`config.mk`:
```
export PLATFORM = ihp-sg13g2
export DESIGN_NAME = cache_fill_arbiter
export DESIGN_NICKNAME = d
export VERILOG_FILES = /design/src/rtl/cache_fill_arbiter.sv
export SDC_FILE = /design/constraint.sdc
export NUM_CORES = 1
export LEC_CHECK = 0
export BUFFER_PORTS_ARGS = -buffer_cell sg13g2_buf_2
export CORE_ASPECT_RATIO = 0.7
export CORE_UTILIZATION = 47
export DETAILED_ROUTE_END_ITERATION = 7
export PLACE_DENSITY = 0.83
export SETUP_SLACK_MARGIN = 0.4
export SKIP_LAST_GASP = 1
export SYNTH_ARGS = -nofsm -noshare
export SYNTH_HDL_FRONTEND = slang
export SYNTH_SLANG_ARGS = --single-unit
```
`constraint.sdc`:
```
create_clock -name clk -period 3.1 [get_ports clk]
set_clock_uncertainty 0.2 [all_clocks]
set_input_delay 0.465 -clock clk [delete_from_list [all_inputs] [get_ports clk]]
set_output_delay 0.465 -clock clk [all_outputs]
set_load 0.005 [all_outputs]
```
`src/rtl/cache_fill_arbiter.sv`:
```
// Two-channel cache-line fill controller: arbitrates I/D misses, streams the line's read
// addresses to memory, writes returned words, then writes the tag of the selected cache.
module cache_fill_arbiter #(
  parameter int unsigned ADDR_W     = 16,
  parameter int unsigned WORD_BYTES = 2,
  parameter int unsigned WORDS      = 8
) (
  input  logic              clk,
  input  logic              rst,
  input  logic              ic_miss,
  input  logic [ADDR_W-1:0] ic_miss_addr,
  input  logic              dc_miss,
  input  logic [ADDR_W-1:0] dc_miss_addr,
  output logic              ic_busy,
  output logic              dc_busy,
  output logic              mem_rd,
  output logic [ADDR_W-1:0] mem_addr,
  input  logic              mem_data_valid,
  input  logic [15:0]       mem_data,
  output logic              fill_sel,
  output logic              fill_data_we,
  output logic [ADDR_W-1:0] fill_addr,
  output logic [15:0]       fill_data,
  output logic              fill_tag_we,
  output logic              fill_done
);

  localparam int unsigned Off   = $clog2(WORDS * WORD_BYTES);
  localparam int unsigned WbSh  = $clog2(WORD_BYTES);
  localparam int unsigned CntW  = $clog2(WORDS) + 1;
  localparam logic [CntW-1:0]   CntWords = CntW'(WORDS);
  localparam logic [CntW-1:0]   CntLast  = CntW'(WORDS - 1);
  localparam logic [CntW-1:0]   CntOne   = CntW'(1);
  localparam logic [ADDR_W-1:0] LineMask = ~ADDR_W'((64'd1 << Off) - 64'd1);

  typedef enum logic [1:0] {StIdle, StFill, StDone} state_e;

  state_e            state_q;
  logic              sel_q;
  logic              last_q;
  logic [ADDR_W-1:0] base_q;
  logic [CntW-1:0]   iss_cnt_q;
  logic [CntW-1:0]   ret_cnt_q;

  logic              grant;
  logic              grant_sel;
  logic [ADDR_W-1:0] grant_addr;
  logic              issue;
  logic              accept;

  // When both caches miss, the channel not served last wins.
  always_comb begin
    grant      = ic_miss | dc_miss;
    grant_sel  = (ic_miss & dc_miss) ? ~last_q : dc_miss;
    grant_addr = grant_sel ? dc_miss_addr : ic_miss_addr;
    issue      = (state_q == StFill) && (iss_cnt_q < CntWords);
    accept     = (state_q == StFill) && mem_data_valid;
  end

  always_ff @(posedge clk or posedge rst) begin
    if (rst) begin
      state_q   <= StIdle;
      sel_q     <= 1'b0;
      last_q    <= 1'b0;
      base_q    <= '0;
      iss_cnt_q <= '0;
      ret_cnt_q <= '0;
    end else begin
      case (state_q)
        StIdle: begin
          if (grant) begin
            sel_q     <= grant_sel;
            base_q    <= grant_addr & LineMask;
            iss_cnt_q <= '0;
            ret_cnt_q <= '0;
            state_q   <= StFill;
          end
        end
        StFill: begin
          if (issue) begin
            iss_cnt_q <= iss_cnt_q + CntOne;
          end
          if (accept) begin
            ret_cnt_q <= ret_cnt_q + CntOne;
            if (ret_cnt_q == CntLast) begin
              state_q <= StDone;
            end
          end
        end
        StDone: begin
          last_q  <= sel_q;
          state_q <= StIdle;
        end
        default: state_q <= StIdle;
      endcase
    end
  end

  // Returned words pass straight through to the data array in their arrival cycle.
  always_comb begin
    mem_rd       = issue;
    mem_addr     = '0;
    fill_sel     = sel_q;
    fill_data_we = accept;
    fill_addr    = '0;
    fill_data    = '0;
    fill_tag_we  = (state_q == StDone);
    fill_done    = (state_q == StDone);
    if (issue) begin
      mem_addr = base_q + (ADDR_W'(iss_cnt_q) << WbSh);
    end
    if (accept) begin
      fill_addr = base_q + (ADDR_W'(ret_cnt_q) << WbSh);
      fill_data = mem_data;
    end else if (state_q == StDone) begin
      fill_addr = base_q;
    end
    ic_busy = ic_miss | ((state_q != StIdle) & ~sel_q);
    dc_busy = dc_miss | ((state_q != StIdle) & sel_q);
  end

endmodule
```
==> results.json, run 1 <==
{
  "yosys.area.top_type": "dfrbpq_1",
  "synth_top_area_share": 0.3816,
  "hold_path.class": "flip-flop to flip-flop",
  "port_buffers": 97,
  "core_area_sq_um": 6200,
  "grt_pass1_wl_um": 12730,
  "overflow": 0,
  "slew_headroom": 0.8457,
  "startpoint_type": "flip-flop",
  "ir_drop_mv": 4.624,
  "rsz0062_at_grt": "false",
  "fillerInstances": 335,
  "ys_ff_latch": 24,
  "min_from": "base_q[15]",
  "numCtsBuffers": 5,
  "grt_pass1_vias": 1871,
  "reg2reg_from": "last_q",
  "syn2layout_area_growth_pct": 30.68,
  "cts-htree-levels": 2,
  "finalHoldViolCount": 0,
  "ios": 108,
  "cts_setup_buffers": 0,
  "rr_endpoint": "base_q[8]",
  "drive_gt1_frac": 0.3344,
  "tritoncts": "done",
  "avgRoutedWirePerCell_um": 25.37,
  "maxSlewViolCount": 0,
  "place_inst": 309,
  "drv_fanout": 0,
  "num_rows": 17,
  "holdWs_ns": 0.1190,
  "cts_sinks": 24,
  "fin_tns_setup_ns": 0,
  "synth_area_sq_um": 3081,
  "whs_path_depth": 1,
  "utilization": 0.6494,
  "dp_hpwl_um": 6650,
  "drt-initial-drc-count": 137,
  "p_leak_nw": 159.1,
  "synth_flop_cell": "dfrbpq_1",
  "initial_core_util": 0.4969,
  "syn_avg_cell_area_sq_um": 14.60,
  "taps": 0,
  "viasPerCell": 5.640,
  "grt_usage": 0.08242,
  "routed_wl_um": 7965,
  "hold_buffers": 0,
  "fin_cells": 314,
  "post-route-min-period_ns": 2.143,
  "place.gp.congestion": 0.6235,
  "nNetsFinal": 369,
  "die_area_sq_um": 13540,
  "finalSetupViolations": 0,
  "drt_first_pass_iters": 4,
  "path_clk_slew_ns": 0.04,
  "antennaDiodeCount": 0,
  "vias": 1771,
  "arrival_ns": 1.48,
  "drcViolationCount": 0,
  "end_kind": "output port",
  "r2r_setup_slack_ns": 1.66,
  "critical_path_class": "flip-flop to output port",
  "route.antenna.remaining_nets": 0,
  "ctsResizeCount": 0,
  "crit_fanout": 8,
  "timing.final.crit_share": 0.6914,
  "netlist_top_cells_area": "dfrbpq_1 (38%), mux2_1 (15%), and2_1 (8.8%)",
  "root_buffer": "buf_4",
  "clk_latency_ns": 0.19,
  "clock_path_buffers": 2,
  "die_x_um": 131.8,
  "synthCells": 211,
  "worstMarginPinSlew_ns": 0.3870,
  "maxCapViolCount": 0,
  "yosysSeqAreaShare": 0.3816,
  "synth.most_common_cell": "and2_1",
  "die_h_um": 102.7,
  "hold_end": "base_q[15]",
  "yosys-top-cells-count": "and2_1 (30), o21ai_1 (26), mux2_1 (25)",
  "p_per_area_nw_per_um2": 364.5,
  "synth_warnings": 1,
  "fmax_ghz": 0.4665,
  "grt_max_degree": 9,
  "outcome": "complete, no violations",
  "reg2reg_depth": 4,
  "antenna_found_initial": 0,
  "synth_cell_type_count": 28,
  "cp_data_required_time_ns": 2.43
}
cell type report:
cell class | count | area [sq um] | area share
multi-input combinational | 158 | 1707 | 0.4241
inverter | 15 | 81.65 | 0.02028
timing repair buffer | 110 | 974.3 | 0.2420
clock buffer | 5 | 72.58 | 0.01803
tie | 2 | 14.52 | 0.003605
sequential | 24 | 1176 | 0.2920
metrics by stage:
step / total power (W) / instance area (sq um) / worst slack (ns)
final: 0.001468 / 4026 / 0.9565
after global routing: 0.001573 / 4026 / 0.7340
after CTS: 0.001477 / 4026 / 0.9335
after detailed placement: 0.001351 / 3954 / 0.9608
after global placement: 0.001330 / 3954 / 1.005
after floorplan: 0.001061 / 3088 / 1.355
registers in the layout, indices dropped and copies added, names as in the netlist:
signal / flops
iss_cnt_q: 4
fill_sel: 1
base_q: 12
ret_cnt_q: 4
last_q: 1
state_q: 2
cell families after synthesis:
family	after synthesis	synth area share
and+or+nand+nor	93	0.2768
muxes	25	0.1472
xor gates and xnor gates	3	0.01413
buffers and inverters	28	0.06184
AOI/OAI and AO/OA	37	0.1160
other	1	0.002356
DFF	24	0.3816
how the worst max path moves through the flow:
stage                    from            to  cells past startpoint
6_report           state_q[0]   mem_addr[5]                      6
5_1_grt            state_q[0]  mem_addr[14]                      6
4_1_cts            state_q[0]  mem_addr[13]                      6
3_5_place_dp   mem_data_valid  fill_data[0]                      7
3_3_place_gp   mem_data_valid  fill_data[2]                      7
2_1_floorplan  mem_data_valid  fill_addr[2]                      6
where the power goes:
part | internal, W | total (W) | switching, W
Clock | 0.0000595 | 0.000125 | 0.0000653
Sequential | 0.000615 | 0.000730 | 0.000115
Combinational | 0.000326 | 0.000613 | 0.000286
per-layer routing:
metal	wire, um	track usage	vias up	part of all wire
Metal3	3842	0.1383	35	0.48
Metal2	3924	0.1987	791	0.49
Metal1	-	-	945	-
Metal5	0	0	-	0
Metal4	197	0	0	0.025
critical path: stages (launching register included):
cell	delay, ns
dfrbpq_1	0.23
nor2b_1	0.22
nand2b_1	0.23
inv_1	0.19
buf_1	0.20
and2_1	0.13
buf_2	0.07
layout by cell type, fill, tap and decap left out, drive strengths merged, types with 5 or more instances in the layout:
cell type,synthesis,layout
buf,13,115
o21ai,26,26
dfrbpq,24,24
nand3,12,12
a21o,5,5
and2,30,30
mux2,25,25
inv,15,15
nor3,9,9
nand2,13,13
nor2,11,11
Note: power is estimated with default switching activity, not from simulation.
==> run 2: changes to the inputs <==
--- a/config.mk
+++ b/config.mk
@@ -5,11 +5,12 @@
 export SDC_FILE = /design/constraint.sdc
 export NUM_CORES = 1
 export LEC_CHECK = 0
+export ABC_AREA = 1
 export BUFFER_PORTS_ARGS = -buffer_cell sg13g2_buf_2
 export CORE_ASPECT_RATIO = 0.7
 export CORE_UTILIZATION = 47
 export DETAILED_ROUTE_END_ITERATION = 7
-export PLACE_DENSITY = 0.83
+export PLACE_DENSITY = 0.82
 export SETUP_SLACK_MARGIN = 0.4
 export SKIP_LAST_GASP = 1
 export SYNTH_ARGS = -nofsm -noshare
==> constraint.sdc (replaced) <==
create_clock -name clk -period 2.04 [get_ports clk]
set_clock_uncertainty 0.2 [all_clocks]
set_input_delay 0.306 -clock clk [delete_from_list [all_inputs] [get_ports clk]]
set_output_delay 0.306 -clock clk [all_outputs]
set_load 0.005 [all_outputs]
==> run 2 against run 1 <==
  * Die area is 0.53% higher
  * Non-clock buffer count is 24 higher
  * Clock-buffer cell count stayed put
  * Register-to-register slack worse by 0.95 ns
  * Highest routed layer is now Metal5
==> results.json, run 2 <==
{
  "top_register": "base_q",
  "drcViolationCount": 0,
  "timing.final.crit_share": 0.7880,
  "antennaDiodeCount": 0,
  "fin_ws_ns": 0.4325,
  "fillerInstances": 334,
  "cts-htree-levels": 2,
  "path_cells": "nand3_1, nor2_2, nand2_2, inv_2, nand4_1, nand2_2, buf_2",
  "p_per_area_nw_per_um2": 569.2,
  "place.gp.congestion": 0.5496,
  "initial_core_util": 0.5007,
  "critical-path-max-stage-delay_ns": 0.21,
  "min_from": "dc_miss_addr[9]",
  "synthCells": 249,
  "largestRegisters": "base_q x12, iss_cnt_q x4, ret_cnt_q x4",
  "arrival_ns": 1.10,
  "power.internal_w": 0.001581,
  "pwr-share-clk": 0.077,
  "ios": 108,
  "final_common_cell": "buf_2",
  "path_clk_slew_ns": 0.04,
  "final_cell_mix": "buf_2 (100), nand2_1 (30), buf_1 (29)",
  "worstMarginPinSlew_ns": 0.3973,
  "grt_pass1_wl_um": 12800,
  "power_switching_w": 0.0008602,
  "crit_path_start": "ret_cnt_q[3]",
  "dp_slack_ns": 0.4173,
  "cts_sinks": 24,
  "die_x_um": 132.1,
  "reg2reg_from": "state_q[0]",
  "synth_top_area_share": 0.3788,
  "nNetsFinal": 430,
  "taps": 0,
  "maxCapViolCount": 0,
  "antenna_found_initial": 0,
  "dp_hpwl_um": 6993,
  "swShare": 0.3523,
  "ys_ff_latch": 24,
  "tritoncts": "done",
  "yosys.area.top_type": "dfrbpq_1",
  "yosysSeqAreaShare": 0.3788,
  "synth_cell_type_count": 23,
  "core_area_sq_um": 6200,
  "root_buffer": "buf_4",
  "p_leak_nw": 145.7,
  "overflow": 0,
  "cp_common_cell": "nand2_2",
  "critPathBufInv": 2,
  "slew_headroom": 0.8416,
  "grt_usage": 0.08387,
  "syn2layout_area_growth_pct": 38.16,
  "num_rows": 17,
  "synth_area_sq_um": 3104,
  "grt_max_degree": 9,
  "yosys-top-cells-count": "nand2_1 (35), a21oi_1 (27), inv_1 (27)",
  "finalHoldViolCount": 0,
  "clock_path_buffers": 2,
  "port_buffers": 97,
  "seq_area_sq_um": 1183,
  "fin_tns_setup_ns": 0,
  "multiInputGateArea_sq_um": 1617,
  "synth.most_common_cell": "nand2_1",
  "holdWs_ns": 0.07946,
  "cp_data_required_time_ns": 1.53,
  "route.antenna.remaining_nets": 0,
  "maxSlewViolCount": 0,
  "end_kind": "output port",
  "largest_reg_flops": 12,
  "placed_area_sq_um": 3972,
  "hold_path.class": "input port to flip-flop",
  "p_seq_frac": 0.434,
  "rsz0062_at_grt": "true",
  "netlist_top_cells_area": "dfrbpq_1 (38%), nand2_1 (8.2%), a21oi_1 (7.9%)",
  "viasPerCell": 5.363,
  "die_h_um": 103.0,
  "post-route-min-period_ns": 1.608,
  "outcome": "complete, no violations",
  "hold_buffers": 0,
  "startpoint_type": "flip-flop",
  "cpLargestDelayFamily": "simple AND/OR/NAND/NOR gates",
  "avgRoutedWirePerCell_um": 23.37,
  "routed_wl_um": 8765,
  "syn_avg_cell_area_sq_um": 12.47,
  "synth_warnings": 1,
  "finalSetupViolations": 0,
  "grt_pass1_vias": 1999,
  "drt_first_pass_iters": 4,
  "drive_gt1_frac": 0.3653,
  "vias": 2011,
  "die_area_sq_um": 13610,
  "cp_slowest_cell": "dfrbpq_2",
  "numCtsBuffers": 5,
  "stdcell_area_sq_um": 4289,
  "synth_flop_cell": "dfrbpq_1",
  "drt-initial-drc-count": 147,
  "fmax_ghz": 0.6221,
  "critical_path_class": "flip-flop to output port",
  "utilization": 0.6918,
  "crit_fanout": 4,
  "pwr-share-comb": 0.489,
  "clk_latency_ns": 0.20,
  "drv_fanout": 0,
  "ir_drop_mv": 4.549
}
## run 2: changes by cell type after synthesis, sizes merged, moves of 9 or more
| cell | delta |
|---|---|
| and2 | -30 |
| nor2 | +14 |
| a22oi | +12 |
| o21ai | -9 |
| nand2 | +25 |
| mux2 | -25 |
| nor2b | +22 |
| nand2b | +10 |
| inv | +16 |
| a21oi | +23 |
## run 2: cells by family after synthesis
logic type	after synthesis	share of synthesized area
AO/OA/AOI/OAI	60	0.1857
buffers and inverters	45	0.1105
flip-flops	24	0.3788
other	1	0.002338
AND/OR/NAND/NOR	119	0.3227
## run 2: power by group through the flow
stage / combinational (W) / clock (W) / sequential [W]
2_1_floorplan: 0.000644 / 0 / 0.00102
3_3_place_gp: 0.00106 / 0 / 0.00105
3_5_place_dp: 0.00109 / 0 / 0.00105
4_1_cts: 0.00114 / 0.000190 / 0.00105
5_1_grt: 0.00133 / 0.000205 / 0.00108
6_report: 0.00119 / 0.000188 / 0.00106
## run 2: worst register-to-register path, delay by kind of cell, from the launching register on
kind	cells	stage delay [ns]
compound gates	3	0.41
simple gates	1	0.12
flops	1	0.20
buf+inv	2	0.28
## run 2: worst paths after layout
path | end | slack [ns] | cells past startpoint
min in group asynchronous | iss_cnt_q[1] | 0.19 | 2
worst min-delay path | base_q[9] | 0.08 | 3
max in group asynchronous | base_q[14] | 1.17 | 3
worst min register to register | ret_cnt_q[1] | 0.11 | 2
worst max-delay path | fill_addr[13] | 0.43 | 7
worst max register to register | base_q[10] | 0.71 | 6
## run 2: repair_timing
action                     CTS  global route
gates resized for setup     10            16
setup endpoints to repair   24            33
pin swaps                    2             8
setup buffers               10             8
hold endpoints to repair     0             0
## run 2: layer usage
layer / GRT usage / part of all wire / wire [um] / up-vias
Metal5: 0 / 0.00080 / 7 / -
Metal4: 0.001389 / 0.036 / 319 / 2
Metal3: 0.1498 / 0.49 / 4320 / 59
Metal2: 0.1886 / 0.47 / 4117 / 867
Metal1: - / - / - / 1083
## run 2: per-stage QoR
stage | cells | total power [W]
floorplan | 250 | 0.001663
global placement | 352 | 0.002103
detailed placement | 352 | 0.002140
CTS | 367 | 0.002374
global route | 375 | 0.002614
finish | 375 | 0.002441
## run 2: area by class of cell
class	instances	share of cell area
sequential	24	0.2758
clock buffer	5	0.01692
tie	2	0.003384
timing repair buffer	134	0.2838
multi-input combinational	179	0.3769
inverter	31	0.04315
